==> src/rtl/exec_pkg.sv <==
// Shared definitions for the execution-element sequencer: FSM states,
// branch/jump instruction numbers and the architectural PC increment.
package exec_pkg;

  typedef enum logic [1:0] {
    IDLE  = 2'd0,
    START = 2'd1,
    WAIT  = 2'd2,
    WB    = 2'd3
  } seq_state_e;

  localparam logic [5:0] INST_BEQ  = 6'd32;
  localparam logic [5:0] INST_BNE  = 6'd33;
  localparam logic [5:0] INST_BLT  = 6'd34;
  localparam logic [5:0] INST_BGE  = 6'd35;
  localparam logic [5:0] INST_BLTU = 6'd36;
  localparam logic [5:0] INST_BGEU = 6'd37;
  localparam logic [5:0] INST_BLEZ = 6'd38;
  localparam logic [5:0] INST_J    = 6'd39;
  localparam logic [5:0] INST_JAL  = 6'd40;
  localparam logic [5:0] INST_JR   = 6'd41;
  localparam logic [5:0] INST_JALR = 6'd42;

  // Sequential fall-through address; wraps modulo 2^32.
  function automatic logic [31:0] pc_plus4(input logic [31:0] cur_pc);
    return cur_pc + 32'd4;
  endfunction

endpackage

==> src/rtl/exec_element_sequencer.sv <==
// Hands one decoded instruction at a time to an external execution element,
// waits (bounded) for it to finish, then commits the new PC and writeback.
module exec_element_sequencer
  import exec_pkg::*;
#(
  parameter int          TIMEOUT_CYCLES = 255,
  parameter logic [31:0] RESET_PC       = 32'h0000_0000
) (
  input  logic        clk,
  input  logic        reset,
  input  logic        inst_valid,
  output logic        inst_ready,
  input  logic [5:0]  inst_num,
  input  logic [31:0] const16_x,
  input  logic [25:0] addr26,
  input  logic [31:0] rs_val,
  input  logic [31:0] rt_val,
  input  logic [4:0]  dest_reg,
  input  logic        wb_en,
  output logic [31:0] pc,
  output logic        elem_reset,
  output logic [5:0]  elem_inst_num,
  output logic [31:0] elem_const16_x,
  output logic [25:0] elem_addr26,
  output logic [31:0] elem_rs,
  output logic [31:0] elem_rt,
  input  logic        elem_completed,
  input  logic [31:0] elem_reg_out,
  input  logic [31:0] elem_pc_out,
  output logic        gpr_we,
  output logic [4:0]  gpr_waddr,
  output logic [31:0] gpr_wdata,
  output logic        timeout_err
);

  localparam int CNT_W = (TIMEOUT_CYCLES < 2) ? 1 : $clog2(TIMEOUT_CYCLES + 1);
  // The abort fires on the edge that would take the count to TIMEOUT_CYCLES.
  localparam logic [CNT_W-1:0] CNT_LAST = CNT_W'(TIMEOUT_CYCLES - 1);

  seq_state_e       state;
  logic [CNT_W-1:0] wait_cnt;
  logic [4:0]       dest_q;
  logic             wb_en_q;

  assign inst_ready = (state == IDLE);
  assign elem_reset = (state == IDLE) || (state == START);

  // NOTE: every register here updates with <= so all of them sample the
  // pre-edge values of each other; blocking writes would chain within a cycle.
  always_ff @(posedge clk or posedge reset) begin
    if (reset) begin
      // NOTE: the latched operand copies are plain flops, not a memory, so
      // they are cleared here along with the control state.
      state          <= IDLE;
      pc             <= RESET_PC;
      wait_cnt       <= '0;
      dest_q         <= '0;
      wb_en_q        <= 1'b0;
      elem_inst_num  <= '0;
      elem_const16_x <= '0;
      elem_addr26    <= '0;
      elem_rs        <= '0;
      elem_rt        <= '0;
      gpr_we         <= 1'b0;
      gpr_waddr      <= '0;
      gpr_wdata      <= '0;
      timeout_err    <= 1'b0;
    end else begin
      gpr_we <= 1'b0;
      case (state)
        IDLE: begin
          if (inst_valid) begin
            elem_inst_num  <= inst_num;
            elem_const16_x <= const16_x;
            elem_addr26    <= addr26;
            elem_rs        <= rs_val;
            elem_rt        <= rt_val;
            dest_q         <= dest_reg;
            wb_en_q        <= wb_en;
            state          <= START;
          end
        end
        START: begin
          wait_cnt <= '0;
          state    <= WAIT;
        end
        WAIT: begin
          wait_cnt <= wait_cnt + CNT_W'(1);
          // Completion takes priority over a coincident timeout.
          if (elem_completed) begin
            pc        <= elem_pc_out;
            gpr_wdata <= elem_reg_out;
            gpr_waddr <= dest_q;
            gpr_we    <= wb_en_q && (dest_q != 5'd0);
            state     <= WB;
          end else if (wait_cnt == CNT_LAST) begin
            pc          <= pc_plus4(pc);
            timeout_err <= 1'b1;
            state       <= IDLE;
          end
        end
        WB: begin
          state <= IDLE;
        end
        default: begin
          state <= IDLE;
        end
      endcase
    end
  end

endmodule

==> config.mk <==
export PLATFORM = ihp-sg13g2
export DESIGN_NAME = exec_element_sequencer
export DESIGN_NICKNAME = d
export VERILOG_FILES = /design/src/rtl/exec_pkg.sv /design/src/rtl/exec_element_sequencer.sv
export SDC_FILE = /design/constraint.sdc
export NUM_CORES = 1
export LEC_CHECK = 0
export BUFFER_PORTS_ARGS = -buffer_cell sg13g2_buf_2
export CORE_MARGIN = 24
export CORE_UTILIZATION = 45
export CTS_BUF_LIST = sg13g2_buf_16
export CTS_CLUSTER_SIZE = 8
export DETAILED_ROUTE_END_ITERATION = 16
export GPL_TIMING_DRIVEN = 0
export MAX_ROUTING_LAYER = Metal4
export PLACE_DENSITY = 0.77
export SYNTH_ARGS = -nofsm -noshare
export SYNTH_HDL_FRONTEND = slang
export SYNTH_SLANG_ARGS = --single-unit
==> constraint.sdc <==
create_clock -name clk -period 5 [get_ports clk]
set_input_delay 1 -clock clk [delete_from_list [all_inputs] [get_ports clk]]
set_output_delay 1 -clock clk [all_outputs]
set_load 0.1 [all_outputs]
* Word-level counts from Yosys, hierarchy flattened
Cells that the tools add are included.
** Operators by class
- $add $sub $neg :: 2
- Equal/unequal tests :: 6
- Muxes and demuxes :: 9
- Bitwise gates (word level) :: 1
- Reductions and logical operators :: 11
** Operator list (number)
- 32-bit 2-to-1 mux :: 2
- 32-bit by 3-bit adder with 32-bit output (second input constant) :: 1
- 8-bit one-hot mux with 2 select lines :: 1
- 8-bit by 1-bit adder with 8-bit output (second input constant) :: 1
- 8-bit equality test (second input constant) :: 1
- 2-bit one-hot mux with 4 select lines :: 1
- 2-bit AND reduction :: 4
- 2-bit 2-to-1 mux :: 3
- 5-bit nonzero test :: 1
- 2-bit equality test (second input constant) :: 2
- 2-bit nonzero test :: 2
- 3-bit inequality test (second input constant) :: 1
- 3-bit AND reduction :: 1
- 2-bit by 1-bit equality test with 1-bit output (second input constant) :: 1
- 2-bit logical NOT :: 1
- 1-bit 2-to-1 mux :: 2
- 2-bit inequality test (second input constant) :: 1
- 1-bit logical AND :: 1
- 1-bit logical OR :: 1
- 1-bit NOT :: 1
** Word-level totals
- Register bits after elaboration :: 215
- Input port bits :: 202
- Output and inout bits :: 201
- Word-level logic and storage cells :: 43

* Longest topological paths before layout
Gate-level depths: netlist of run 1.
- Word-level depth :: 4
- Gate-level depth with buffers :: 8
- Mapped depth without buffers :: 5

* Least setup slack after synthesis of run 1
OpenSTA, ideal clock, no wires.
- Path type :: input-to-reg
- From :: input elem_completed
- To :: register gpr_wdata[4]
- Setup time :: 0.126 ns
- Arrival time :: 1.841 ns
- Data required time :: 4.874 ns
- Setup slack :: 3.033 ns
- Cell stages on the path :: 6
- Path buffers :: 3
- Path through :: buf_1 > inv_1 > nor2_1 > buf_2 > buf_1 > mux2_1
** Between the ends
- Longest elaborated chain between the ends :: 1
** Ends and longest elaborated chain
- start: declaration :: line exec_element_sequencer.sv:27 : input logic elem_completed,
- 2-bit AND reduction (no source line)
- end signal: assignment :: line exec_element_sequencer.sv:92 : gpr_wdata <= elem_reg_out;
- end: declaration :: line exec_element_sequencer.sv:32 : output logic [31:0] gpr_wdata,
No other way between the ends.
A chain may end at the register's enable or synchronous reset.

* Worst setup path after layout of run 1
- From :: input elem_completed
- To :: register gpr_wdata[6]
Same word-level chain as after synthesis.

==> results of run 1 <==
[layout make-up]
cell class | count | area (sq um)
clock buffer | 33 | 1500
sequential | 215 | 10500
inverter | 22 | 120
fill | 1734 | 14000
multi-input combinational | 425 | 5690
timing repair buffer | 479 | 4200
clock inverter | 1 | 5.44
buffer | 46 | 370
[layout by cell type (no fill, tap or decap), types with 2 or more instances in the layout]
| cell type | netlist | routed |
|---|---|---|
| a21o_1 | 5 | 5 |
| a21oi_1 | 17 | 17 |
| a221oi_1 | 7 | 7 |
| a22oi_1 | 12 | 12 |
| and2_1 | 4 | 4 |
| and3_1 | 5 | 5 |
| and4_1 | 5 | 5 |
| buf_1 | 34 | 112 |
| buf_16 | 0 | 33 |
| buf_2 | 11 | 412 |
| dfrbpq_1 | 215 | 215 |
| inv_1 | 22 | 23 |
| mux2_1 | 183 | 183 |
| nand2_1 | 30 | 30 |
| nand2b_1 | 8 | 8 |
| nand3_1 | 23 | 23 |
| nand4_1 | 14 | 14 |
| nor2_1 | 22 | 22 |
| nor2b_1 | 6 | 6 |
| nor3_1 | 16 | 16 |
| nor3_2 | 3 | 3 |
| nor4_1 | 12 | 12 |
| nor4_2 | 2 | 2 |
| o21ai_1 | 32 | 32 |
| or2_1 | 9 | 9 |
| or4_1 | 6 | 6 |
[per-layer routing]
metal / up-vias / share of wire [%] / global-route usage [%] / routed length [um]
Metal1: 3745 / - / - / -
Metal3: 172 / 42 / 15.3 / 19700
Metal2: 3542 / 56 / 26.7 / 26100
Metal4: 0 / 2.7 / 0.329 / 1290
Metal5: - / 0 / - / 0
[kinds of logic (layout without fill, tap and decap cells)]
group	after synthesis	in the layout
simple gates	168	168
flops	215	215
compound gates	73	73
mux	184	184
buf+inv	68	581
[registers in the layout (all words and copies together), names as in the netlist]
name and count:
wait_cnt 8, elem_inst_num 6, state 2, wb_en_q 1, elem_rt 32, elem_rs 32
timeout_err 1, pc 32, gpr_waddr 5, dest_q 5, gpr_we 1, gpr_wdata 32
elem_const16_x 32, elem_addr26 26
[how the worst min path moves through the flow]
| stage | start | endpoint | slack [ns] | cells past startpoint |
|---|---|---|---|---|
| 2_1_floorplan | wb_en_q | gpr_we | 0.26 | 1 |
| 3_3_place_gp | wb_en_q | gpr_we | 0.27 | 1 |
| 3_5_place_dp | wb_en_q | gpr_we | 0.27 | 1 |
| 4_1_cts | wb_en_q | gpr_we | 0.28 | 1 |
| 5_1_grt | wb_en_q | gpr_we | 0.28 | 1 |
| 6_report | wb_en_q | gpr_we | 0.28 | 1 |
[power breakdown]
group,switching [uW],internal [uW]
registers,333,3460
clock network,497,960
logic,3530,1120
total,4360,5540
[through the flow]
stage                     util (%)  hold slack, ns
after floorplan                  -           0.259
after global placement        56.0           0.271
after detailed placement      57.5           0.272
after CTS                     61.6           0.276
after global routing          61.6           0.285
final                         61.6           0.277
==> flow_summary.toml, run 1 <==
[setup_path]
worst_path_most_repeated_cell = "buf_1"
reg2regPathDepth = 10
path_max_fanout = 8
worstReg2RegStart = "state[1]"
crit_path_top_delay_cell = "buf_1"
cp-end-kind = "flip-flop"
path_delay_family = "buffers and inverters"
cp.depth = 8
crit_end = "gpr_wdata[6]"
critPathKind = "input pin to flip-flop"
cp.required_ns = 5.13
crit_path_max_incr_delay_ns = 0.25
worstPathArrival_ns = 2.56
startpoint = "elem_completed"
startpoint_type = "input pin"
reg2reg_to = "gpr_wdata[6]"
cp_cell_sequence = "buf_1 -> inv_1 -> nor2_1 -> buf_2 -> buf_1 -> buf_1 -> buf_1 -> mux2_1"
critical_path_buf_inv_count = 6
ff2ff_setup_slack_ns = 3.11

[floorplanning]
fp.coreArea_sq_um = 36400
tapCellCount = 0
start_util_pct = 46.0
die_w_um = 241
die-height_um = 241
num_io_pins = 403
dieArea_sq_um = 58000
fp-row-count = 50

[pwr]
powerDensity_nw_per_um2 = 442
power.total_uw = 9910
cellLeakagePower_uw = 1.06
peakVddDrop_v = 0.00561

[sta]
slew_viol_final = 0
hold_viol_final = 0
setup_violations = 0
post-route-period-util_pct = 48.7
finClkSkew_ns = 0.00593
drv_fanout = 0
layout_setup_ws_ns = 2.56
fmax_mhz = 410
worst_slew_pin_slew_ns = 0.320
tns_ns = 0
grt_setup_unrepaired = "false"
max_slew_margin_pct = 87.2
period_minus_slack_ns = 2.44

[clock_tree]
ctsHtreeMaxLevel = 2
clkTransAtPathRegs_ns = 0.03
root_buffer = "buf_16"
clock_path_buffers = 3
clk_latency_ns = 0.25
hold_buffers = 0
cts_made_buffers = 32
cts_resized = 0
post_cts.repair.setup_buffers = 0
cts.sinks = 215
cts_tree = "built"

[synthesis]
syn_area_per_cell_sq_um = 23.6
synth_ff_type = "dfrbpq_1"
synth_comb_area_leader = "multiplexers"
ys_warn_count = 1
synth_top_area_cell = "dfrbpq_1"
synthSimpleGateAreaFrac_pct = 9.65
synth_area_sq_um = 16700
synth_common_cells = "dfrbpq_1 (215), mux2_1 (183), buf_1 (34), o21ai_1 (32), nand2_1 (30)"
netlist_instances = 708
ys_seq_area_share_pct = 63.0
netlist.area_leader.share_pct = 63.0
synth-compound-area-share_pct = 4.43
yosysMostFrequentCell = "dfrbpq_1"
ys_types = 30
synth-seq-cells = 215
synth_xor_area_share_pct = 0
synthMuxAreaShare_pct = 20.0
syn-num-nets = 910
ys_top_cells_by_area = "dfrbpq_1 (63%), mux2_1 (20%), o21ai_1 (1.7%), buf_1 (1.5%), nand2_1 (1.3%)"

[global_routing]
antenna_found_initial = 0
grt_start_max_net_pins = 9
track_usage_pct = 14.2
grt_pass1_wl_mm = 66.6
grt_pass1_vias = 7931
grt_overflow = 0

[drt]
viasPerCell = 6.11
vias = 7459
post_drt_wl_per_cell_um = 38.6
routed_wl_mm = 47.1
drtIter0Drc = 466
route.detailed.drc = 0
ant_nets = 0
dr.pass1.iters = 4

[place]
routabilityCongestion = 0.795
dp_hpwl_mm = 38.4
place_ws_ns = 2.33
dp.cells = 1187
placed_cell_area_sq_um = 20900
port_buffers = 401

[hold_path]
hp-class = "flip-flop to flip-flop"

[cells_and_area]
area_growth_pct = 34.1
drive_gt1_share_pct = 37.2
diodes = 0
fin_cells = 1221
fin_nets = 1423
stdcell_area_sq_um = 22400

[outcome]
status = "completed"

[job]
drv_cap = 0
Power figures use the tool's default switching activity.
==> run 2, diff against run 1 <==
- ABC_AREA: not set -> 1
- CORE_UTILIZATION: 45 -> 49
- PLACE_DENSITY: 0.77 -> 0.81
- clock period: 5 -> 2.4 ns (I/O delays scaled with it)
==> run 2 against run 1 <==
  * Synthesized cell count fell by 4.4%
  * Sequential share of layout area rose by 1.3 points
  * Clock skew fell by 0.0017 ns
  * Design area fell by 2.6%
  * Power rose by 110%
  * Area after synthesis fell by 3.5%
  * Final cell count fell by 2.7%
==> flow_summary.toml, run 2 <==
[outcome]
status = "completed"

[cells_and_area]
final_common_cell = "buf_2"
stdcell_area_sq_um = 21800
diodes = 0
nFillCells = 1386
regArea_sq_um = 10500
final_cell_mix = "buf_2 (408), dfrbpq_1 (215), mux2_1 (167)"
fin_nets = 1390
multi_input_area_sq_um = 5090
area_growth_pct = 35.4
drive_gt1_share_pct = 38.1

[setup_path]
ff2ff_setup_slack_ns = 0.19
cp_cell_sequence = "nand2_2 -> nor3_2 -> nand4_1 -> buf_2 -> nor3_2 -> nand4_1 -> buf_2 -> nor3_2 -> nand4_1 -> buf_2 -> nor3_2 -> buf_8 -> buf_2 -> nand3_1 -> nand2_1 -> nand3_1 -> nand2_1 -> nand2_2"
reg2regPathDepth = 18
cp.required_ns = 2.53
crit_path_max_incr_delay_ns = 0.21
path_delay_family = "simple AND/OR/NAND/NOR gates"
worstReg2RegStart = "pc[3]"
crit_path_top_delay_cell = "dfrbpq_1"
critical_path_buf_inv_count = 5
path_max_fanout = 8
worstPathArrival_ns = 2.35
cp-end-kind = "flip-flop"
reg2reg_to = "pc[28]"
critPathKind = "flip-flop to flip-flop"
startpoint_type = "flip-flop"

[clock_tree]
ctsHtreeMaxLevel = 2
clock_path_buffers = 3
hold_buffers = 0
cts_made_buffers = 32
clkTransAtPathRegs_ns = 0.03
clk_latency_ns = 0.25
cts_tree = "built"
cts.sinks = 215
root_buffer = "buf_16"

[floorplanning]
num_io_pins = 403
die-height_um = 229
tapCellCount = 0
fp.coreArea_sq_um = 32100
dieArea_sq_um = 52600
fp-row-count = 47
die_w_um = 229
start_util_pct = 50.2

[synthesis]
synth_area_sq_um = 16100
netlist_instances = 677
ys_top_cells_by_area = "dfrbpq_1 (65%), mux2_1 (19%), o21ai_1 (2.5%), nand2_1 (1.8%), a21oi_1 (1.7%)"
ys_types = 26
netlist.area_leader.share_pct = 65.3
synth_top_area_cell = "dfrbpq_1"
synth_ff_type = "dfrbpq_1"
ys_warn_count = 1
ys_seq_area_share_pct = 65.3
yosysMostFrequentCell = "dfrbpq_1"
syn-num-nets = 879
synth_common_cells = "dfrbpq_1 (215), mux2_1 (167), o21ai_1 (44), inv_1 (42), nand2_1 (41)"
synth-seq-cells = 215
syn_area_per_cell_sq_um = 23.8

[drt]
dr.pass1.iters = 4
drtIter0Drc = 363
wl_metal4_um = 786
vias = 7126
routed_wl_mm = 44.5
metal2_length_mm = 22.4
ant_nets = 0
metal3_length_mm = 21.3
route.detailed.drc = 0
post_drt_wl_per_cell_um = 37.5
viasPerCell = 6.00

[pwr]
peakVddDrop_v = 0.00899
power.total_uw = 20400
combPwrFrac_pct = 46.7
p_clk_share_pct = 14.8
cellLeakagePower_uw = 0.841
p_sw_uw = 8950
switching_share_pct = 43.9
pwr-share-seq_pct = 38.5
p_int_uw = 11400
powerDensity_nw_per_um2 = 933

[sta]
slew_viol_final = 0
setup_violations = 0
fmax_mhz = 452
drv_fanout = 0
max_slew_margin_pct = 89.2
period_minus_slack_ns = 2.21
post-route-period-util_pct = 92.3
hold_viol_final = 0
grt_setup_unrepaired = "false"
worst_slew_pin_slew_ns = 0.272
finClkSkew_ns = 0.00418
tns_ns = 0

[hold_path]
hold_start = "wb_en_q"
min_to = "gpr_we"
hp-class = "flip-flop to flip-flop"
hold_path_depth = 2

[job]
drv_cap = 0

[global_routing]
track_usage_pct = 14.8
grt_pass1_wl_mm = 62.4
grt_start_max_net_pins = 9
grt_pass1_vias = 7617
grt_overflow = 0
antenna_found_initial = 0

[place]
routabilityCongestion = 0.785
dp_hpwl_mm = 36.5
placed_cell_area_sq_um = 20300
port_buffers = 401
## run 2: cell types whose count changed in the layout (fill, tap and decap cells not counted), sizes merged, moves of 13 or more
cell,delta
inv,+21
mux2,-17
buf,-16
nand2,+15
a21oi,+13
nor4,-13
## run 2: timing repair
action / CTS / global route
setup buffers: 4 / 2
setup endpoints to repair: 8 / 8
gates resized for setup: 0 / 1
pin swaps: 2 / 1
## run 2: tightest hold or removal path, cell delays in order (launching register included)
cell and delay, ns:
dfrbpq_1 0.17, nand2_1 0.04, a21oi_1 0.03
## run 2: kinds of logic after synthesis
group                     count (synthesis)  share of synthesized area, %
AOI/OAI and AO/OA                        93                          5.56
and+or+nand+nor                         116                          6.26
muxes                                   167                          18.8
buffers and inverters                    75                          3.08
xor gates and xnor gates                 11                         0.990
DFF                                     215                          65.3
## run 2: how the worst max path moves through the flow
stage | start | to | slack (ns) | depth (start not counted)
floorplan | pc[3] | pc[31] | 0.08 | 14
global placement | pc[3] | pc[31] | 0.09 | 14
detailed placement | pc[3] | pc[28] | -0.21 | 15
CTS | pc[3] | pc[28] | 0.07 | 17
global route | pc[3] | pc[31] | 0.02 | 18
finish | pc[3] | pc[28] | 0.19 | 18
## run 2: stage by stage
| step | worst slack [ns] | utilization [%] | std cells | hold WS, ns |
|---|---|---|---|---|
| after global routing | 0.0201 | 67.9 | 1188 | 0.294 |
| after CTS | 0.0664 | 67.8 | 1186 | 0.275 |
| after global placement | 0.0902 | 61.5 | 1078 | 0.270 |
| after detailed placement | -0.209 | 63.1 | 1148 | 0.266 |
| final | 0.186 | 67.9 | 1188 | 0.277 |
| after floorplan | 0.0832 | - | 677 | 0.254 |
## run 2: area by class of cell
class,instances,area share [%]
flip-flops and latches,215,48.3
multi-input cells,387,23.3
repair buffers,477,19.2
clock buffers,33,6.86
plain buffers,32,1.20
inverters,43,1.11
clock inverters,1,0.0249
## run 2: metal layers
| metal | GRT usage [%] | part of all wire, % |
|---|---|---|
| Metal2 | 25.5 | 50 |
| Metal3 | 18.0 | 48 |
| Metal4 | 0.0504 | 1.8 |
| Metal5 | - | 0 |
## run 2: power by group through the flow
| stage | Sequential (uW) | Clock (uW) | Combinational (uW) |
|---|---|---|---|
| floorplan | 13300 | 0 | 1810 |
| global route | 7980 | 3160 | 9780 |
| detailed placement | 7850 | 0 | 9460 |
| finish | 7840 | 3020 | 9500 |
| CTS | 7850 | 3040 | 9500 |
| global placement | 7810 | 0 | 9310 |
==> run 3, diff against run 2 <==
- MAX_ROUTING_LAYER: Metal4 -> not set
==> run 3 against run 2 <==
  * Utilization did not move
  * Maximum frequency up 0.54%
  * Count of clock-buffer cells in the layout unchanged
  * Critical path depth decreased by 1
  * Combinational power hardly changed
  * Sequential power about the same
  * Via count decreased by 0.72%
  * Register-to-register slack hardly changed
  * Worst setup slack better by 0.012 ns
  * Critical path type unchanged
  * Critical endpoint is now pc[29]
  * Largest cell class unchanged
==> flow_summary.toml, run 3 (synthesized netlist as in run 2, its figures left out) <==
[drt]
viasPerCell = 5.96
vias = 7075
ant_nets = 0
drtIter0Drc = 378
route.detailed.drc = 0
post_drt_wl_per_cell_um = 37.4
routed_wl_mm = 44.5
dr.pass1.iters = 4

[sta]
post-route-period-util_pct = 91.8
max_slew_margin_pct = 89.3
hold_viol_final = 0
fmax_mhz = 454
grt_setup_unrepaired = "false"
setup_violations = 0
finClkSkew_ns = 0.00408
period_minus_slack_ns = 2.20
drv_fanout = 0
layout_setup_ws_ns = 0.198
slew_viol_final = 0
worst_slew_pin_slew_ns = 0.268

[global_routing]
grt_overflow = 0
antenna_found_initial = 0
track_usage_pct = 10.7
grt_start_max_net_pins = 9
grt_pass1_wl_mm = 62.3
grt_pass1_vias = 7525

[clock_tree]
cts_tree = "built"
clock_path_buffers = 3
hold_buffers = 0
cts_made_buffers = 32
clk_latency_ns = 0.24
root_buffer = "buf_16"
ctsHtreeMaxLevel = 2
clkTransAtPathRegs_ns = 0.03
cts.sinks = 215

[setup_path]
startpoint_type = "flip-flop"
path_max_fanout = 8
crit_path_top_delay_cell = "dfrbpq_1"
critPathKind = "flip-flop to flip-flop"
path_delay_family = "simple AND/OR/NAND/NOR gates"
critical_path_buf_inv_count = 5
worstPathArrival_ns = 2.32
cp-end-kind = "flip-flop"
cp_cell_sequence = "nand2_2 -> nor3_2 -> nand4_1 -> buf_2 -> nor3_2 -> nand4_1 -> buf_2 -> nor3_2 -> nand4_1 -> buf_2 -> nor3_2 -> buf_8 -> buf_2 -> nand2_2 -> o21ai_1 -> nand2_1 -> a21oi_1"
crit_path_max_incr_delay_ns = 0.21
cp.required_ns = 2.52

[place]
place_ws_ns = -0.209
dp.cells = 1148
dp_hpwl_mm = 36.5
routabilityCongestion = 0.624
port_buffers = 401

[cells_and_area]
multi_input_area_sq_um = 5090
regArea_sq_um = 10500
fin_cells = 1188
nFillCells = 1386
fin_nets = 1390
final_common_cell = "buf_2"
final_cell_mix = "buf_2 (408), dfrbpq_1 (215), mux2_1 (167)"
fin_util_pct = 67.9
diodes = 0
drive_gt1_share_pct = 38.1
area_growth_pct = 35.4

[floorplanning]
dieArea_sq_um = 52600
num_io_pins = 403
die-height_um = 229
fp.coreArea_sq_um = 32100
die_w_um = 229
fp-row-count = 47
tapCellCount = 0
start_util_pct = 50.2

[pwr]
powerDensity_nw_per_um2 = 932
cellLeakagePower_uw = 0.841
peakVddDrop_v = 0.00894

[outcome]
status = "completed"

[job]
drv_cap = 0

[hold_path]
hp-class = "flip-flop to flip-flop"
## run 3: cell counts in the layout (fill, tap and decap cells not counted)
Identical to the previous run, type by type.
## run 3: repair_timing
item / CTS / global route
pin swaps: 2 / 1
endpoints found under the setup margin: 8 / 8
hold endpoints to repair: 0 / 0
gates cloned: 0 / 0
resized for setup: 0 / 1
setup buffers: 4 / 2
## run 3: stage by stage
stage	hold slack (ns)	cell area, sq um	setup TNS (ns)	total power, uW
6_report	0.276	21800	0	20300
5_1_grt	0.294	21800	0	20900
4_1_cts	0.275	21800	0	20400
3_5_place_dp	0.266	20300	-1.23	17300
3_3_place_gp	0.270	19800	0	17100
2_1_floorplan	0.254	16100	0	15100
## run 3: final cells by class
| type | instances | area share [%] |
|---|---|---|
| buffer | 32 | 1.20 |
| sequential | 215 | 48.3 |
| timing repair buffer | 477 | 19.2 |
| inverter | 43 | 1.11 |
| clock inverter | 1 | 0.0249 |
| clock buffer | 33 | 6.86 |
| multi-input combinational | 387 | 23.3 |
## run 3: power breakdown
part	internal (uW)	switching [uW]
logic	2200	7280
clock network	2000	1020
registers	7220	633
total	11400	8930
## run 3: path summary, 6_finish.rpt
kind | startpoint | to | slack (ns) | cells after the start
setup / recovery | pc[3] | pc[29] | 0.20 | 17
hold / removal | wb_en_q | gpr_we | 0.28 | 2
setup reg to reg | pc[3] | pc[29] | 0.20 | 17
hold reg to reg | wb_en_q | gpr_we | 0.28 | 2
max in group asynchronous | reset | elem_const16_x[2] | 0.82 | 7
min in group asynchronous | reset | gpr_wdata[5] | 0.77 | 4
## run 3: per-layer routing
layer   vias to the layer above  GRT usage [%]  wire length [um]  share of wire (%)
Metal1                     3561              -                 -                  -
Metal2                     3384           25.6             22500                 51
Metal3                      130           17.9             21300                 48
Metal4                        0              0               734                1.7
Metal5                        -              0                 0                  0
## run 3: worst min-delay path, cell delays in order (launching register included)
cell and delay (ns):
dfrbpq_1 0.17, nand2_1 0.04, a21oi_1 0.03
